==> config.mk <==
export PLATFORM = asap7
export DESIGN_NAME = fifo_out_drain_flat
export DESIGN_NICKNAME = d
export VERILOG_FILES = /design/src/rtl/fifo_out_drain_if.sv /design/src/rtl/fifo_out_drain.sv /design/src/flat_wrapper.sv
export SDC_FILE = /design/constraint.sdc
export NUM_CORES = 1
export LEC_CHECK = 0
export BUFFER_PORTS_ARGS = -buffer_cell BUFx2_ASAP7_75t_R
export CAP_MARGIN = 30
export CORE_MARGIN = 1.2
export CORE_UTILIZATION = 45
export CORNER = WC
export DETAILED_ROUTE_END_ITERATION = 7
export GPL_TIMING_DRIVEN = 0
export PLACE_DENSITY = 0.76
export RECOVER_POWER = 100
export SETUP_SLACK_MARGIN = 30.0
export SYNTH_ARGS = -nofsm -noshare
export SYNTH_HDL_FRONTEND = slang
export SYNTH_SLANG_ARGS = --single-unit
==> constraint.sdc <==
# times in ps, capacitances in fF
create_clock -name clk -period 1228 [get_ports clk]
set_input_delay 307 -clock clk [delete_from_list [all_inputs] [get_ports clk]]
set_output_delay 307 -clock clk [all_outputs]
set_load 5 [all_outputs]
==> src/rtl/fifo_out_drain_if.sv <==
// Tagged output word stream of the drain stage.
// The master drives word/tag/valid and the slave answers with ready.
interface fifo_out_drain_if #(
  parameter int FIFO_WORD_SIZE = 10
);
  logic [FIFO_WORD_SIZE-1:0] out_data;
  logic [1:0]                out_src;
  logic                      out_valid;
  logic                      out_ready;

  modport master (
    output out_data,
    output out_src,
    output out_valid,
    input  out_ready
  );

  modport slave (
    input  out_data,
    input  out_src,
    input  out_valid,
    output out_ready
  );
endinterface

==> src/rtl/fifo_out_drain.sv <==
// Round-robin drain of the four output FIFOs into one tagged valid/ready
// word stream, with saturating per-FIFO delivered-word counters that can
// be read back through a registered req/idx port.
module fifo_out_drain #(
  parameter int NUM_OUT        = 4,
  parameter int FIFO_WORD_SIZE = 10,
  parameter int CNT_WIDTH      = 5
) (
  input  logic                      clk,
  input  logic                      reset,
  input  logic                      enable,
  input  logic [NUM_OUT-1:0]        fifo_empty,
  input  logic [FIFO_WORD_SIZE-1:0] data_out0,
  input  logic [FIFO_WORD_SIZE-1:0] data_out1,
  input  logic [FIFO_WORD_SIZE-1:0] data_out2,
  input  logic [FIFO_WORD_SIZE-1:0] data_out3,
  output logic [NUM_OUT-1:0]        pop_FIFO_out,
  fifo_out_drain_if.master          out_if,
  input  logic                      clear_counts,
  input  logic                      req,
  input  logic [1:0]                idx,
  output logic [CNT_WIDTH-1:0]      data,
  output logic                      valid
);

  typedef enum logic [1:0] {SCAN, POP, CAPT, HOLD} state_t;

  state_t                    state_reg;
  logic [1:0]                rr_ptr_reg;
  logic [1:0]                sel_reg;
  logic [NUM_OUT-1:0]        pop_reg;
  logic [FIFO_WORD_SIZE-1:0] out_data_reg;
  logic [1:0]                out_src_reg;
  logic                      out_valid_reg;
  logic [CNT_WIDTH-1:0]      data_reg;
  logic                      valid_reg;

  logic [CNT_WIDTH-1:0]      count_reg  [NUM_OUT];
  logic [CNT_WIDTH-1:0]      count_next [NUM_OUT];

  logic                      scan_found;
  logic [1:0]                scan_idx;
  logic [1:0]                cand;
  logic [FIFO_WORD_SIZE-1:0] data_sel;
  logic                      deliver;

  // A word is delivered on the HOLD cycle in which downstream is ready.
  assign deliver = (state_reg == HOLD) && out_if.out_ready;

  // First non-empty FIFO at or after rr_ptr; walking down lets the
  // closest candidate overwrite the farther ones.
  always_comb begin
    scan_found = 1'b0;
    scan_idx   = rr_ptr_reg;
    cand       = '0;
    for (int k = NUM_OUT - 1; k >= 0; k--) begin
      cand = rr_ptr_reg + 2'(k);
      if (!fifo_empty[cand]) begin
        scan_found = 1'b1;
        scan_idx   = cand;
      end
    end
  end

  // Read-data mux for the selected FIFO, used in the capture cycle.
  always_comb begin
    case (sel_reg)
      2'd0:    data_sel = data_out0;
      2'd1:    data_sel = data_out1;
      2'd2:    data_sel = data_out2;
      default: data_sel = data_out3;
    endcase
  end

  // Drain FSM: select and pop, wait one cycle for FIFO read data,
  // capture it, then hold it until the downstream handshake.
  always_ff @(posedge clk) begin
    if (reset) begin
      state_reg     <= SCAN;
      rr_ptr_reg    <= '0;
      sel_reg       <= '0;
      pop_reg       <= '0;
      out_data_reg  <= '0;
      out_src_reg   <= '0;
      out_valid_reg <= 1'b0;
    end else begin
      case (state_reg)
        SCAN: begin
          if (enable && scan_found) begin
            sel_reg   <= scan_idx;
            pop_reg   <= {{(NUM_OUT-1){1'b0}}, 1'b1} << scan_idx;
            state_reg <= POP;
          end else begin
            pop_reg <= '0;
          end
        end
        POP: begin
          pop_reg   <= '0;
          state_reg <= CAPT;
        end
        CAPT: begin
          out_data_reg  <= data_sel;
          out_src_reg   <= sel_reg;
          out_valid_reg <= 1'b1;
          state_reg     <= HOLD;
        end
        HOLD: begin
          if (out_if.out_ready) begin
            out_valid_reg <= 1'b0;
            rr_ptr_reg    <= sel_reg + 2'd1;
            state_reg     <= SCAN;
          end
        end
        default: state_reg <= SCAN;
      endcase
    end
  end

  // Per-FIFO counter update: clear wins over increment, and a full
  // counter sticks at all-ones instead of wrapping.
  generate
    for (genvar gi = 0; gi < NUM_OUT; gi++) begin : gen_cnt
      assign count_next[gi] =
          clear_counts ? '0 :
          (deliver && (sel_reg == 2'(gi)) && (count_reg[gi] != '1)) ?
              count_reg[gi] + 1'b1 : count_reg[gi];
    end
  endgenerate

  // Counter registers.
  always_ff @(posedge clk) begin
    if (reset) begin
      for (int i = 0; i < NUM_OUT; i++) begin
        count_reg[i] <= '0;
      end
    end else begin
      count_reg <= count_next;
    end
  end

  // Registered counter readout; sees the value before any same-cycle update.
  always_ff @(posedge clk) begin
    if (reset || !req) begin
      data_reg  <= '0;
      valid_reg <= 1'b0;
    end else begin
      data_reg  <= count_reg[idx];
      valid_reg <= 1'b1;
    end
  end

  assign pop_FIFO_out     = pop_reg;
  assign out_if.out_data  = out_data_reg;
  assign out_if.out_src   = out_src_reg;
  assign out_if.out_valid = out_valid_reg;
  assign data             = data_reg;
  assign valid            = valid_reg;

endmodule

==> src/flat_wrapper.sv <==
// flat-port wrapper written by rule: the top's interface ports become plain ports
module fifo_out_drain_flat 
#(
  parameter int NUM_OUT        = 4,
  parameter int FIFO_WORD_SIZE = 10,
  parameter int CNT_WIDTH      = 5
)
  (clk, reset, enable, fifo_empty, data_out0, data_out1, data_out2, data_out3, pop_FIFO_out, clear_counts, req, idx, data, valid, out_if_out_data, out_if_out_src, out_if_out_valid, out_if_out_ready);
  fifo_out_drain_if #(.FIFO_WORD_SIZE(FIFO_WORD_SIZE)) out_if_i ();
  input  logic clk;
  input  logic reset;
  input  logic enable;
  input  logic [NUM_OUT-1:0] fifo_empty;
  input  logic [FIFO_WORD_SIZE-1:0] data_out0;
  input  logic [FIFO_WORD_SIZE-1:0] data_out1;
  input  logic [FIFO_WORD_SIZE-1:0] data_out2;
  input  logic [FIFO_WORD_SIZE-1:0] data_out3;
  output logic [NUM_OUT-1:0] pop_FIFO_out;
  input  logic clear_counts;
  input  logic req;
  input  logic [1:0] idx;
  output logic [CNT_WIDTH-1:0] data;
  output logic valid;
  output wire logic [$bits(out_if_i.out_data)-1:0] out_if_out_data;
  output wire logic [$bits(out_if_i.out_src)-1:0] out_if_out_src;
  output wire logic [$bits(out_if_i.out_valid)-1:0] out_if_out_valid;
  input wire logic [$bits(out_if_i.out_ready)-1:0] out_if_out_ready;
  assign out_if_out_data = out_if_i.out_data;
  assign out_if_out_src = out_if_i.out_src;
  assign out_if_out_valid = out_if_i.out_valid;
  assign out_if_i.out_ready = out_if_out_ready;
  fifo_out_drain #(.NUM_OUT(NUM_OUT), .FIFO_WORD_SIZE(FIFO_WORD_SIZE), .CNT_WIDTH(CNT_WIDTH)) u_core (.clk(clk), .reset(reset), .enable(enable), .fifo_empty(fifo_empty), .data_out0(data_out0), .data_out1(data_out1), .data_out2(data_out2), .data_out3(data_out3), .pop_FIFO_out(pop_FIFO_out), .out_if(out_if_i), .clear_counts(clear_counts), .req(req), .idx(idx), .data(data), .valid(valid));
endmodule
==> asap7_excerpts/config.mk <==
# Some lines of asap7/config.mk
# The design's config.mk overrides what is set with ?=.
export DONT_USE_CELLS          = *x1p*_ASAP7* *xp*_ASAP7*
export DONT_USE_CELLS          += SDF* ICG*
export PLACE_DENSITY ?= 0.60
export MIN_ROUTING_LAYER       ?= M2
export MIN_CLK_ROUTING_LAYER   ?= M4
export MAX_ROUTING_LAYER       ?= M7
==> asap7_excerpts/tech.lef <==
# Some lines of asap7/lef/asap7_tech_1x_201209.lef
LAYER M2
  TYPE ROUTING ;
  DIRECTION HORIZONTAL ;
  WIDTH 0.018 ;
  PITCH 0.045 0.036 ;
END M2
LAYER M3
  TYPE ROUTING ;
  DIRECTION VERTICAL ;
  PITCH 0.036 ;
  WIDTH 0.018 ;
END M3
LAYER M4
  TYPE ROUTING ;
  DIRECTION HORIZONTAL ;
  PITCH 0.048 ;
  WIDTH 0.024 ;
END M4
LAYER M5
  TYPE ROUTING ;
  DIRECTION VERTICAL ;
  PITCH 0.048 ;
  WIDTH 0.024 ;
END M5
LAYER M6
  TYPE ROUTING ;
  DIRECTION HORIZONTAL ;
  PITCH 0.064 ;
  WIDTH 0.032 ;
END M6
LAYER M7
  TYPE ROUTING ;
  DIRECTION VERTICAL ;
  PITCH 0.064 ;
  WIDTH 0.032 ;
  TYPE ROUTING ;
  DIRECTION VERTICAL ;
END M7
# Some lines of asap7/lef/asap7sc7p5t_28_R_1x_220121a.lef
SITE asap7sc7p5t
  CLASS CORE ;
  SIZE 0.054 BY 0.270 ;
END asap7sc7p5t
==> asap7_excerpts/setRC.tcl <==
# Some lines of asap7/setRC.tcl
# Resistance in kohm and capacitance in fF, per um of wire. Final timing uses extracted values instead.
set_layer_rc -layer M2 -resistance 4.62311E-02 -capacitance 1.84542E-01
set_layer_rc -layer M3 -resistance 3.63251E-02 -capacitance 1.53955E-01
set_layer_rc -layer M4 -resistance 2.03083E-02 -capacitance 1.89434E-01
set_layer_rc -layer M5 -resistance 1.93005E-02 -capacitance 1.71593E-01
set_layer_rc -layer M6 -resistance 1.18619E-02 -capacitance 1.76146E-01
set_layer_rc -layer M7 -resistance 1.25311E-02 -capacitance 1.47030E-01
set_wire_rc -signal -resistance 3.23151E-02 -capacitance 1.73323E-01
set_wire_rc -clock -resistance 5.13971E-02 -capacitance 1.44549E-01
==> asap7_excerpts/cells.lib <==
/* An excerpt, not the whole library; the values are those that the flow read. It holds, for a
   selection of cell families, the type with the most total area after synthesis of run 1. Some
   cells of the worst setup path after synthesis of run 1 are included. Some of that path's arcs
   have their delay table, in full. Where several tables fit an arc's edges, the slowest sets its
   delay; tables that set no delay on this path are left out. All files have the units and
   conditions of the first. Other cells, attributes and tables are omitted. */
/* asap7/lib/NLDM/asap7sc7p5t_INVBUF_RVT_SS_nldm_220122.lib.gz */
library (asap7sc7p5t_INVBUF_RVT_SS_nldm_211120) {
  delay_model : table_lookup;
  capacitive_load_unit (1,ff);
  leakage_power_unit : "1pW";
  time_unit : "1ps";
  voltage_unit : "1V";
  nom_temperature : 100;
  nom_voltage : 0.63;
  operating_conditions (PVT_0P63V_100C) {
    process : 1;
    temperature : 100;
    voltage : 0.63;
  }
  lu_table_template (delay_template_7x7_x1) {
    variable_1 : input_net_transition;
    variable_2 : total_output_net_capacitance;
  }
  cell (BUFx2_ASAP7_75t_R) {
    area : 0.0729;
    leakage_power () {
      value : 1885.9;
    }
    pin (Y) {
      direction : output;
      function : "A";
    }
    pin (A) {
      direction : input;
      capacitance : 0.5065;
    }
  }
  cell (BUFx3_ASAP7_75t_R) {
    area : 0.08748;
    pin (Y) {
      direction : output;
      function : "A";
      timing () {
        related_pin : "A";
        timing_sense : positive_unate;
        timing_type : combinational;
        cell_fall (delay_template_7x7_x1) {
          index_1 ("5, 10, 20, 40, 80, 160, 320");
          index_2 ("1.44, 2.88, 5.76, 11.52, 23.04, 46.08, 92.16");
          values ( \
            "24.8193, 28.1881, 33.8516, 43.8214, 62.7618, 100.097, 174.548", \
            "26.432, 29.8185, 35.4588, 45.4512, 64.3912, 101.754, 176.216", \
            "30.0864, 33.4763, 39.1304, 49.1311, 68.0859, 105.434, 179.877", \
            "37.0392, 40.4033, 46.0787, 56.0753, 74.8951, 112.239, 186.67", \
            "47.6339, 51.3206, 57.2445, 67.4644, 86.3942, 123.388, 197.774", \
            "61.529, 65.5229, 72.0153, 82.5057, 101.724, 138.992, 212.794", \
            "79.2514, 83.8899, 91.0093, 102.165, 121.673, 158.937, 233.361" \
          );
        }
      }
    }
    pin (A) {
      direction : input;
      capacitance : 0.587707;
    }
  }
  cell (INVx1_ASAP7_75t_R) {
    area : 0.04374;
    leakage_power () {
      value : 707.158;
    }
    pin (Y) {
      direction : output;
      function : "!A";
    }
    pin (A) {
      direction : input;
      capacitance : 0.578766;
    }
  }
}
/* asap7/lib/NLDM/asap7sc7p5t_OA_RVT_SS_nldm_211120.lib.gz */
library (asap7sc7p5t_OA_RVT_SS_nldm_211120) {
  lu_table_template (delay_template_7x7_x1) {
    variable_1 : input_net_transition;
    variable_2 : total_output_net_capacitance;
  }
  cell (OA211x2_ASAP7_75t_R) {
    area : 0.11664;
    leakage_power () {
      value : 2244.72;
    }
    pin (Y) {
      direction : output;
      function : "(A1 * B * C) + (A2 * B * C)";
      timing () {
        related_pin : "B";
        timing_sense : positive_unate;
        timing_type : combinational;
        when : "(A1 * A2 * C)";
        cell_fall (delay_template_7x7_x1) {
          index_1 ("5, 10, 20, 40, 80, 160, 320");
          index_2 ("1.44, 2.88, 5.76, 11.52, 23.04, 46.08, 92.16");
          values ( \
            "52.6754, 58.8834, 68.6641, 84.8274, 114.046, 170.411, 282.341", \
            "54.3689, 60.5942, 70.3764, 86.6268, 115.854, 172.225, 284.156", \
            "57.5715, 63.7942, 73.5612, 89.8033, 119.07, 175.448, 287.356", \
            "64.5959, 70.8144, 80.6286, 96.8584, 126.142, 182.533, 294.458", \
            "79.7972, 85.8514, 95.6142, 111.83, 141.093, 197.478, 309.389", \
            "105.545, 112.206, 122.343, 138.857, 168.102, 224.511, 336.308", \
            "141.372, 148.87, 160.256, 177.742, 207.79, 264.297, 376.009" \
          );
        }
      }
    }
    pin (A1) {
      direction : input;
      capacitance : 0.452518;
    }
    pin (A2) {
      direction : input;
      capacitance : 0.481403;
    }
    pin (B) {
      direction : input;
      capacitance : 0.364942;
    }
    pin (C) {
      direction : input;
      capacitance : 0.375156;
    }
  }
}
/* asap7/lib/NLDM/asap7sc7p5t_SEQ_RVT_SS_nldm_220123.lib */
library (asap7sc7p5t_SEQ_RVT_SS_nldm_220123) {
  cell (DFFHQNx1_ASAP7_75t_R) {
    area : 0.2916;
    leakage_power () {
      value : 3148.24;
    }
    pin (QN) {
      direction : output;
      function : "IQN";
    }
    pin (CLK) {
      direction : input;
      capacitance : 0.446638;
    }
    pin (D) {
      direction : input;
      capacitance : 0.524726;
    }
    ff (IQN,IQNN) {
      clocked_on : "CLK";
      next_state : "!D";
    }
  }
}
/* asap7/lib/NLDM/asap7sc7p5t_SIMPLE_RVT_SS_nldm_211120.lib.gz */
library (asap7sc7p5t_SIMPLE_RVT_SS_nldm_211120) {
  lu_table_template (delay_template_7x7_x1) {
    variable_1 : input_net_transition;
    variable_2 : total_output_net_capacitance;
  }
  cell (NAND2x1_ASAP7_75t_R) {
    area : 0.08748;
    leakage_power () {
      value : 1019.9;
    }
    pin (Y) {
      direction : output;
      function : "(!A) + (!B)";
    }
    pin (A) {
      direction : input;
      capacitance : 0.924899;
    }
    pin (B) {
      direction : input;
      capacitance : 0.924444;
    }
  }
  cell (OR5x1_ASAP7_75t_R) {
    area : 0.11664;
    pin (Y) {
      direction : output;
      function : "(A) + (B) + (C) + (D) + (E)";
      timing () {
        related_pin : "E";
        timing_sense : positive_unate;
        timing_type : combinational;
        cell_fall (delay_template_7x7_x1) {
          index_1 ("5, 10, 20, 40, 80, 160, 320");
          index_2 ("0.72, 1.44, 2.88, 5.76, 11.52, 23.04, 46.08");
          values ( \
            "70.6392, 77.7301, 88.9244, 106.953, 137.914, 195.008, 306.718", \
            "71.802, 78.8959, 90.0949, 108.141, 139.049, 196.184, 307.888", \
            "73.7134, 80.7947, 91.9709, 110.042, 140.961, 198.074, 309.776", \
            "76.7967, 83.8743, 95.0801, 113.129, 144.065, 201.161, 312.884", \
            "81.9727, 89.0235, 100.183, 118.266, 149.24, 206.321, 318.036", \
            "88.1221, 95.5176, 107.078, 125.597, 156.849, 214.146, 325.878", \
            "95.083, 102.879, 114.881, 134.086, 166.15, 224.027, 336.241" \
          );
        }
      }
    }
    pin (A) {
      direction : input;
      capacitance : 0.483058;
    }
    pin (B) {
      direction : input;
      capacitance : 0.434739;
    }
    pin (C) {
      direction : input;
      capacitance : 0.433194;
    }
    pin (D) {
      direction : input;
      capacitance : 0.434474;
    }
    pin (E) {
      direction : input;
      capacitance : 0.47167;
    }
  }
}
# Word level (Yosys, flattened, before mapping)
# Index checks and enable logic that the tools add are counted.
[totals]
ff_bits = 49
output_inout_bits = 23
elab_cells = 89
[classes]
n_addsub = 8
order_cmp = 5
n_eq_ne = 12
shifts = 1
mux = 28
bitwise_logic = 1
n_reduce_logical = 21
[op_table]
columns = ["op", "count"]
rows = [
  ["10-bit one-hot mux with 3 select lines", 1],
  ["5-bit by 1-bit adder with 5-bit output (second input constant)", 4],
  ["5-bit inequality test (second input constant)", 4],
  ["2-bit by 3-bit less-than comparator with 1-bit output (second input constant)", 4],
  ["2-bit 2-to-1 mux", 6],
  ["5-bit binary-select mux with 2-bit select", 1],
  ["1-bit logical AND", 10],
  ["1-bit 2-to-1 mux", 10],
  ["5-bit 2-to-1 mux", 2],
  ["1-bit binary-select mux with 2-bit select", 4],
  ["2-bit == test (second input constant)", 4],
  ["2-bit one-hot mux with 4 select lines", 1],
  ["4-bit one-hot mux with 2 select lines", 1],
  ["2-bit AND reduction", 4],
  ["2-bit by 1-bit adder with 2-bit output (second input constant)", 2],
  ["2-bit adder (second input constant)", 2],
  ["2-bit by 1-bit == test with 1-bit output (second input constant)", 2],
  ["2-bit zero test", 2],
  ["4-bit 2-to-1 mux", 1],
  ["2-bit nonzero test", 2],
  ["1-bit by 2-bit left shift with 4-bit output (first input constant)", 1],
  ["3-bit greater-or-equal comparator (second input constant)", 1],
  ["2-bit inverter with 3-bit output", 1],
  ["2-bit by 1-bit inequality test with 1-bit output (second input constant)", 1],
  ["other kinds (5)", 5],
]

# Depth between registers and ports, before layout
# Gate-level depths: netlist of run 1.
[depth]
ltp_word = 10
ltp_mapped = 7
ltp_nobuf = 4

# Least setup slack after synthesis of run 1
# Ideal clock, no wire load.
[synth_path]
kind = "input port to flip-flop"
from = "in out_if_out_ready"
to = "reg u_core.count_reg[8] (netlist name)"
arrival_ps = 590.2
path_slack_ps = 629.9
cell_stages = 6
n_path_buf = 2
cell_sequence = "INVx1 -> OR5x1 -> BUFx3 -> OR5x1 -> OA211x2 -> BUFx6f"
[synth_between]
elab_chain_cells = 3
[synth_rtl]
columns = ["element", "line", "source"]
rows = [
  ["start, declared", "flat_wrapper.sv:27", "input wire logic [$bits(out_if_i.out_ready)-1:0] out_if_out_ready;"],
  ["1-bit logical AND", "fifo_out_drain.sv:48", "assign deliver = (state_reg == HOLD) && out_if.out_ready;"],
  ["1-bit logical AND (2 in a row)", "fifo_out_drain.sv:125", "(deliver && (sel_reg == 2'(gi)) && (count_reg[gi] != '1)) ?"],
  ["end signal, assigned", "fifo_out_drain.sv:137", "count_reg <= count_next;"],
  ["end, declared", "fifo_out_drain.sv:38", "logic [CNT_WIDTH-1:0] count_reg [NUM_OUT];"],
]
# Every way passes these cells.
# A chain may end at the register's enable or synchronous reset.

# Final worst setup path of run 1
# Same ends and word-level chain as after synthesis.

# The excerpt's cells in the synthesized netlist of run 1
[synth_cells_by_type]
columns = ["cell_type", "count", "area_um2"]
rows = [
  ["DFFHQNx1", 49, 14.288],
  ["OA211x2", 41, 4.782],
  ["INVx1", 63, 2.756],
  ["BUFx2", 34, 2.479],
  ["NAND2x1", 28, 2.449],
  ["OR5x1", 3, 0.350],
  ["BUFx3", 1, 0.087],
  ["types not in the excerpt (25)", 134, 14.842],
  ["total", 353, 42.034],
]

# Cell delays on the worst setup path before layout of run 1
# Ideal clock, no wire load.
[synth_path_start]
kind = "input port to flip-flop"
port_arrival_ps = 307.0
[synth_path_arcs]
columns = ["cell_type", "arc", "edges", "input_slew_ps", "load_fF", "cell_delay_ps"]
rows = [
  ["INVx1", "A->Y", "rise->fall", 0.0, 3.08, 17.7],
  ["OR5x1", "D->Y", "fall->fall", 32.9, 0.59, 73.4],
  ["BUFx3", "A->Y", "fall->fall", 24.9, 4.10, 37.6],
  ["OR5x1", "E->Y", "fall->fall", 21.3, 0.36, 70.4],
  ["OA211x2", "B->Y", "fall->fall", 22.6, 1.12, 57.1],
  ["BUFx6f", "A->Y", "fall->fall", 22.9, 0.52, 27.0],
]
[synth_capture]
arrival_ps = 590.2
required_ps = 1220.1
path_slack_ps = 629.9

==> results.py, run 1 <==
metrics = {
    "yosys": {
        "yosysSeqAreaShare_pct": 34.0,
        "async_flop_share_pct": 0,
        "avgSynthCellArea_um2": 0.119,
        "ys.flop_type": "DFFHQNx1",
        "synth_cell_type_count": 32,
        "synth_area_um2": 42.0,
        "synth_top_area_share_pct": 34.0,
        "synth-seq-cells": 49,
        "synth_area_leaders": "DFFHQNx1 34%, OA211x2 11%, INVx1 6.6%",
        "syn_nets": 405,
        "yosysWarnings": 1,
        "synth_area_leader_cell": "DFFHQNx1",
        "synthCells": 353,
    },
    "floorplanning": {
        "die_w_um": 12.1,
        "initial_core_util_pct": 46.3,
        "num_io_pins": 75,
        "dieHeight_um": 12.1,
        "dieArea_um2": 146,
        "rows": 35,
        "core_um2": 90.8,
    },
    "cts": {
        "cts_max_level": 2,
        "cts_root_buffer": "BUFx2",
        "cts_resized": 0,
        "cts.clk_slew.worst_paths_ps": 65,
        "insertion_delay_ps": 87,
        "cts_tree": "built",
        "clock_sinks": 49,
        "postCtsSetupRepairBufs": 0,
        "ctsHoldBuffers": 0,
        "cts_buffers": 5,
        "cts_buffer_depth": 2,
    },
    "setup_path": {
        "crit_path_end_kind": "flop",
        "reg2reg_from": "u_core.sel_reg[0]",
        "cp.depth": 7,
        "cp-startpoint": "out_if_out_ready",
        "timing.rr.end": "u_core.count_reg[8]",
        "regToRegSetupSlack_ps": 761,
        "path_delay_family": "buffers and inverters",
        "path_cells": "BUFx2, INVx1, OR5x1, BUFx2, OR5x1, OA211x2, BUFx4",
        "crit_type": "in -> reg",
        "crit_slowest_cell": "OR5x1",
        "cp_num_buf_inv": 4,
        "ff2ff_path_depth": 6,
        "worstPathArrival_ps": 665,
        "crit_fanout": 6,
        "crit_path_start_kind": "input pin",
        "max_stage_delay_ps": 76,
        "worstPathRequired_ps": 1312,
    },
    "timing": {
        "drv_slew": 0,
        "relSlewSlack_pct": 67.8,
        "period_minus_slack_ps": 581,
        "finClkSkew_ps": 10.7,
        "grt_setup_unrepaired": "false",
        "hold_violations": 0,
        "max_freq_ghz": 1.72,
        "setup_viol": 0,
        "worst_pin_slew_ps": 103,
        "finalWorstSetupSlack_ps": 647,
        "min_period_over_period_pct": 47.3,
        "setup_tns_ps": 0,
    },
    "layout": {
        "layout_common_cells": "112 x BUFx2, 63 x INVx1, 49 x DFFHQNx1",
        "nets": 484,
        "area_delta_synth_final_pct": 18.9,
        "final_common_cell": "BUFx2",
        "drive_gt1_share_pct": 46.4,
        "post-route-util_pct": 55.0,
        "n_antenna_cell": 0,
        "largest_register_ffs": 20,
    },
    "routing": {
        "wl_per_cell_um": 1.70,
        "drc": 0,
        "postRouteAntennaNets": 0,
        "drt_wl_total_um": 854,
        "drtPass1Iterations": 4,
        "dr_total_vias": 3270,
        "drt_iter0_drc": 112,
        "avgViaCountPerCell": 6.50,
    },
    "pwr": {
        "p_per_area_nw_per_um2": 1610,
        "power_leakage_nw": 615,
        "irDropWorstVdd_mv": 0.637,
    },
    "grt": {
        "grt_max_degree": 16,
        "grt_usage_pct": 7.17,
        "overflow": 0,
        "grt_pass1_vias": 3183,
        "grt_pass1_wl_mm": 1.40,
    },
    "placement": {
        "place_worst_setup_slack_ps": 573,
        "place.port_buffers": 72,
        "gp_congestion": 0.567,
        "dp_hpwl_um": 689,
    },
    "run": {
        "maxCapViolCount": 0,
    },
    "min_path": {
        "min_path_cells": 1,
        "min-delay-start": "u_core.count_reg[19]",
        "hold_class": "reg -> reg",
        "min_to": "u_core.count_reg[19]",
    },
    "outcome": {
        "status": "finished, final reports clean",
    },
}
-- cell usage after synthesis, drive strengths merged (3+ instances only) --
| cell | number |
|---|---|
| AND2 | 13 |
| AND3 | 13 |
| AO21 | 19 |
| AO221 | 3 |
| AO222 | 3 |
| AO33 | 3 |
| AOI21 | 6 |
| AOI211 | 4 |
| BUF | 37 |
| DFFHQN | 49 |
| INV | 63 |
| NAND2 | 28 |
| NOR2 | 9 |
| NOR3 | 4 |
| OA21 | 10 |
| OA211 | 41 |
| OAI21 | 9 |
| OR2 | 7 |
| OR3 | 6 |
| OR4 | 9 |
| OR5 | 3 |
-- final cells by class --
| cell class | count | area [µm²] |
|---|---|---|
| Clock buffer | 6 | 0.569 |
| Inverter | 63 | 2.76 |
| Timing Repair Buffer | 72 | 5.25 |
| Tap cell | 70 | 2.04 |
| Buffer | 37 | 2.80 |
| Sequential cell | 49 | 14.3 |
| Fill cell | 502 | 40.9 |
| Clock inverter | 2 | 0.146 |
| Multi-Input combinational cell | 204 | 22.1 |
-- per-stage QoR --
stage          power (W)  cell area [µm²]  hold WS, ps  std cells
4_1_cts        0.0000808             50.0         82.9        503
2_1_floorplan  0.0000582             42.0         80.4        353
3_5_place_dp   0.0000636             49.3         84.0        495
3_3_place_gp   0.0000635             49.3         84.6        495
6_report       0.0000804             50.0         82.4        503
5_1_grt        0.0000831             50.0         85.9        503
-- worst max path at each step --
stage                          endpoint  slack, ps
floorplan           u_core.count_reg[8]        630
global placement    u_core.count_reg[8]        575
detailed placement  u_core.count_reg[8]        573
CTS                 u_core.count_reg[8]        667
global route        u_core.count_reg[8]        649
finish              u_core.count_reg[8]        647
-- where the power goes --
part           switching, W   total, W  internal (W)
Clock             0.0000118  0.0000184    0.00000658
Sequential      0.000000617  0.0000402     0.0000395
Combinational     0.0000110  0.0000219     0.0000104
Total             0.0000234  0.0000804     0.0000564
-- layer usage --
metal / routed length (µm) / up-vias / track usage [%] / part of all wire (%)
M7: 0 / - / 0 / 0
M6: 0 / 0 / 0 / 0
M5: 75 / 0 / 4.18 / 8.8
M4: 67 / 63 / 1.97 / 7.8
M3: 366 / 171 / 12.8 / 43
M2: 345 / 1678 / 16.4 / 40
M1: - / 1358 / - / -
-- kinds of logic after synthesis --
logic type | count (synthesis) | synth area share [%]
compound gates | 105 | 30.0
xor+xnor | 3 | 1.14
simple gates | 96 | 21.5
buf+inv | 100 | 13.4
flops | 49 | 34.0
Power figures use the tool's default switching activity.
==> run 2, diff against run 1 <==
==> constraint.sdc (replaced) <==
# times in ps, capacitances in fF
create_clock -name clk -period 545 [get_ports clk]
set_input_delay 136.25 -clock clk [delete_from_list [all_inputs] [get_ports clk]]
set_output_delay 136.25 -clock clk [all_outputs]
set_load 5 [all_outputs]
==> results.py, run 2 (synthesized netlist as in run 1, its figures left out) <==
metrics = {
    "routing": {
        "drc": 0,
        "wl_per_cell_um": 1.69,
        "drt_wl_total_um": 850,
        "avgViaCountPerCell": 6.48,
        "drtPass1Iterations": 4,
        "dr_total_vias": 3257,
        "drt_iter0_drc": 116,
        "postRouteAntennaNets": 0,
    },
    "run": {
        "maxCapViolCount": 0,
    },
    "floorplanning": {
        "rows": 35,
        "die_w_um": 12.1,
        "core_um2": 90.8,
        "dieArea_um2": 146,
        "num_io_pins": 75,
        "dieHeight_um": 12.1,
        "initial_core_util_pct": 46.3,
    },
    "placement": {
        "gp_congestion": 0.567,
        "dp_hpwl_um": 689,
        "place.port_buffers": 72,
        "place_worst_setup_slack_ps": 60.5,
    },
    "grt": {
        "overflow": 0,
        "grt_pass1_wl_mm": 1.40,
        "grt_max_degree": 16,
        "grt_pass1_vias": 3183,
        "grt_usage_pct": 7.17,
    },
    "pwr": {
        "irDropWorstVdd_mv": 1.43,
        "p_per_area_nw_per_um2": 3610,
        "power_leakage_nw": 613,
    },
    "cts": {
        "insertion_delay_ps": 87,
        "cts_tree": "built",
        "cts_buffers": 5,
        "cts_root_buffer": "BUFx2",
        "cts.clk_slew.worst_paths_ps": 69,
        "postCtsSetupRepairBufs": 0,
        "cts_buffer_depth": 2,
        "cts_resized": 0,
        "clock_sinks": 49,
        "cts_max_level": 2,
        "ctsHoldBuffers": 0,
    },
    "timing": {
        "grt_setup_unrepaired": "false",
        "setup_viol": 0,
        "max_freq_ghz": 2.13,
        "period_minus_slack_ps": 469,
        "worst_pin_slew_ps": 103,
        "drv_slew": 0,
        "finalWorstSetupSlack_ps": 76.4,
        "relSlewSlack_pct": 67.9,
        "min_period_over_period_pct": 86.0,
        "setup_tns_ps": 0,
        "hold_violations": 0,
        "finClkSkew_ps": 10.4,
    },
    "outcome": {
        "status": "finished, final reports clean",
    },
    "layout": {
        "largest_register_ffs": 20,
        "area_delta_synth_final_pct": 18.7,
        "final_common_cell": "BUFx2",
        "layout_common_cells": "113 x BUFx2, 63 x INVx1, 49 x DFFHQNx1",
        "n_antenna_cell": 0,
        "nets": 484,
        "drive_gt1_share_pct": 46.4,
    },
    "setup_path": {
        "crit_path_start_kind": "flop",
        "worstPathArrival_ps": 555,
        "crit_type": "reg -> reg",
        "crit_fanout": 6,
        "crit_path_end_kind": "flop",
        "worstPathRequired_ps": 631,
    },
    "min_path": {
        "hold_class": "in -> reg",
    },
}
-- run 2: worst paths after layout --
path	cells after the start	slack, ps	startpoint	to
worst max-delay path	7	76	u_core.state_reg[1]	u_core.count_reg[8]
worst min-delay path	2	72	reset	u_core.sel_reg[1]
worst max register to register	7	76	u_core.state_reg[1]	u_core.count_reg[8]
worst min register to register	1	82	u_core.count_reg[19]	u_core.count_reg[19]
-- run 2: cell type report --
class / instances / area, µm²
buffer: 37 / 2.73
clock buffer: 6 / 0.569
clock inverter: 2 / 0.146
fill: 504 / 40.9
inverter: 63 / 2.76
multi-input combinational: 204 / 22.1
sequential: 49 / 14.3
tap: 70 / 2.04
timing repair buffer: 72 / 5.25
-- run 2: power by group --
part           switching [W]  internal [W]
logic              0.0000248     0.0000232
clock network      0.0000267     0.0000148
registers         0.00000135     0.0000889
total              0.0000528      0.000127
-- run 2: worst max-delay path, cell delays in order, from the launching register on --
cell and delay [ps]:
DFFHQNx1 87, BUFx2 46, OR2x2 45, OR5x1 74
BUFx2 45, OR5x1 74, OA211x2 56, BUFx4 41
-- run 2: per-layer routing --
metal	part of all wire [%]	vias up	global-route usage [%]	wire (µm)
M7	0	-	0	0
M6	0	0	0	0
M5	8.9	2	4.18	76
M4	7.5	59	1.97	64
M3	43	173	12.8	363
M2	41	1665	16.4	345
M1	-	1358	-	-
-- run 2: metrics by stage --
stage	utilization [%]	cells	cell area [µm²]	total power, W	hold slack [ps]
floorplan	-	353	42.0	0.000130	80.4
global placement	54.3	495	49.3	0.000142	84.6
detailed placement	54.3	495	49.3	0.000143	84.0
CTS	55.1	503	50.0	0.000181	70.3
global route	54.9	503	49.9	0.000186	67.3
finish	54.9	503	49.9	0.000180	71.8
==> run 3, diff against run 2 <==
--- a/config.mk
+++ b/config.mk
@@ -12,7 +12,7 @@
 export CORNER = WC
 export DETAILED_ROUTE_END_ITERATION = 7
 export GPL_TIMING_DRIVEN = 0
-export PLACE_DENSITY = 0.76
+export PLACE_DENSITY = 0.79
 export RECOVER_POWER = 100
 export SETUP_SLACK_MARGIN = 30.0
 export SYNTH_ARGS = -nofsm -noshare
==> constraint.sdc (replaced) <==
# times in ps, capacitances in fF
create_clock -name clk -period 400 [get_ports clk]
set_input_delay 100 -clock clk [delete_from_list [all_inputs] [get_ports clk]]
set_output_delay 100 -clock clk [all_outputs]
set_load 5 [all_outputs]
==> results.py, run 3 (synthesized netlist as in run 1, its figures left out) <==
metrics = {
    "outcome": {
        "status": "complete, but fails checks",
        "violations": "negative setup slack",
    },
    "cts": {
        "clock_sinks": 49,
        "cts_root_buffer": "BUFx2",
        "cts_tree": "built",
        "cts.clk_slew.worst_paths_ps": 72,
        "insertion_delay_ps": 87,
        "cts_max_level": 2,
        "cts_buffer_depth": 2,
        "cts_buffers": 5,
    },
    "floorplanning": {
        "rows": 35,
        "dieArea_um2": 146,
        "dieHeight_um": 12.1,
        "num_io_pins": 75,
        "core_um2": 90.8,
        "die_w_um": 12.1,
        "initial_core_util_pct": 46.3,
    },
    "layout": {
        "n_antenna_cell": 0,
        "drive_gt1_share_pct": 50.7,
        "largest_register_ffs": 20,
        "final_common_cell": "BUFx2",
        "layout_common_cells": "105 x BUFx2, 62 x INVx1, 49 x DFFHQNx1",
        "area_delta_synth_final_pct": 27.8,
        "nets": 505,
        "stdcell_count": 524,
        "post-route-util_pct": 59.1,
    },
    "timing": {
        "grt_setup_unrepaired": "true",
        "setup_viol": 4,
        "finClkSkew_ps": 10.5,
        "hold_ws_ps": 31.4,
        "min_period_over_period_pct": 104,
        "setup_tns_ps": -23.5,
        "drv_slew": 0,
        "hold_violations": 0,
        "finalWorstSetupSlack_ps": -14.7,
        "period_minus_slack_ps": 415,
        "max_freq_ghz": 2.41,
        "relSlewSlack_pct": 67.5,
        "worst_pin_slew_ps": 104,
    },
    "pwr": {
        "power_leakage_nw": 724,
        "p_per_area_nw_per_um2": 5010,
        "p_switching_w": 0.0000759,
        "totalPowerFinal_w": 0.000269,
        "irDropWorstVdd_mv": 2.21,
        "intPower_w": 0.000192,
        "clockPowerShare_pct": 26.7,
        "swShare_pct": 28.2,
        "p_seq_share_pct": 45.8,
        "p_comb_share_pct": 27.5,
    },
    "placement": {
        "gp_congestion": 0.575,
        "dp_cells": 495,
        "place.port_buffers": 72,
        "dp_hpwl_um": 710,
    },
    "routing": {
        "dr_total_vias": 3432,
        "drc": 0,
        "wl_per_cell_um": 1.79,
        "drt_wl_total_um": 940,
        "postRouteAntennaNets": 0,
        "avgViaCountPerCell": 6.55,
        "drtPass1Iterations": 4,
        "drt_iter0_drc": 75,
    },
    "setup_path": {
        "crit_path_start_kind": "flop",
        "crit_slowest_cell": "DFFHQNx1",
        "worstPathArrival_ps": 503,
        "worstPathRequired_ps": 489,
        "crit_fanout": 2,
        "path_cells": "BUFx6f, OR2x2, OR5x1, BUFx3, OR5x1, OA211x2, BUFx6f",
        "crit_path_end_kind": "flop",
        "crit_type": "reg -> reg",
        "max_stage_delay_ps": 95,
    },
    "run": {
        "maxCapViolCount": 0,
    },
    "grt": {
        "grt_max_degree": 16,
        "overflow": 0,
        "grt_pass1_wl_mm": 1.49,
        "grt_pass1_vias": 3295,
        "grt_usage_pct": 7.69,
    },
    "min_path": {
        "hold_class": "in -> reg",
    },
}
run 3: changes by cell type in the layout (fill, tap and decap cells not counted), sizes merged:
cell	before	now
BUF	115	137
INV	65	64
run 3: area by class of cell:
class | instances | area (µm²)
sequential | 49 | 14.3
clock inverter | 1 | 0.0729
timing repair buffer | 93 | 7.38
multi-input combinational | 204 | 22.8
buffer | 37 | 3.47
tap | 70 | 2.04
clock buffer | 7 | 0.919
fill | 477 | 37.1
inverter | 63 | 2.78
run 3: final timing paths:
| path | slack [ps] | from | depth (start not counted) | end |
|---|---|---|---|---|
| max reg2reg | -15 | u_core.state_reg[1] | 7 | u_core.count_reg[8] |
| min | 31 | reset | 2 | u_core.sel_reg[1] |
| min reg2reg | 84 | u_core.count_reg[13] | 1 | u_core.count_reg[13] |
| max | -15 | u_core.state_reg[1] | 7 | u_core.count_reg[8] |
run 3: critical path, delay by kind of cell (launching register included):
kind	cells	cell delay, ps
simple gates	3	168
flops	1	95
buf+inv	3	93
compound gates	1	59
run 3: per-stage QoR:
step | setup slack [ps] | cell area, µm²
3_5_place_dp | -51.3 | 49.3
3_3_place_gp | -47.5 | 49.3
4_1_cts | -12.3 | 53.8
2_1_floorplan | -6.79 | 42.0
5_1_grt | -18.9 | 53.7
6_report | -14.7 | 53.7
run 3: power by group through the flow:
stage                     Combinational [W]  Sequential (W)   Clock, W
after floorplan                   0.0000497        0.000128          0
after global placement            0.0000657        0.000128          0
after detailed placement          0.0000662        0.000128          0
after CTS                         0.0000743        0.000123  0.0000722
after global routing              0.0000770        0.000124  0.0000749
final                             0.0000741        0.000123  0.0000718
run 3: what timing repair did:
action,4_1_cts,5_1_grt
hold buffers,0,0
resized for setup,53,6
pin swaps,24,17
setup endpoints to repair,26,29
setup buffers,15,6
run 3: layer usage:
metal | routed length (µm) | vias to the layer above | GRT usage (%)
M5 | 72 | 2 | 3.96
M3 | 439 | 196 | 14.9
M6 | 0 | 2 | 0
M1 | - | 1400 | -
M4 | 70 | 56 | 1.92
M7 | 0 | - | 0
M2 | 357 | 1776 | 16.8
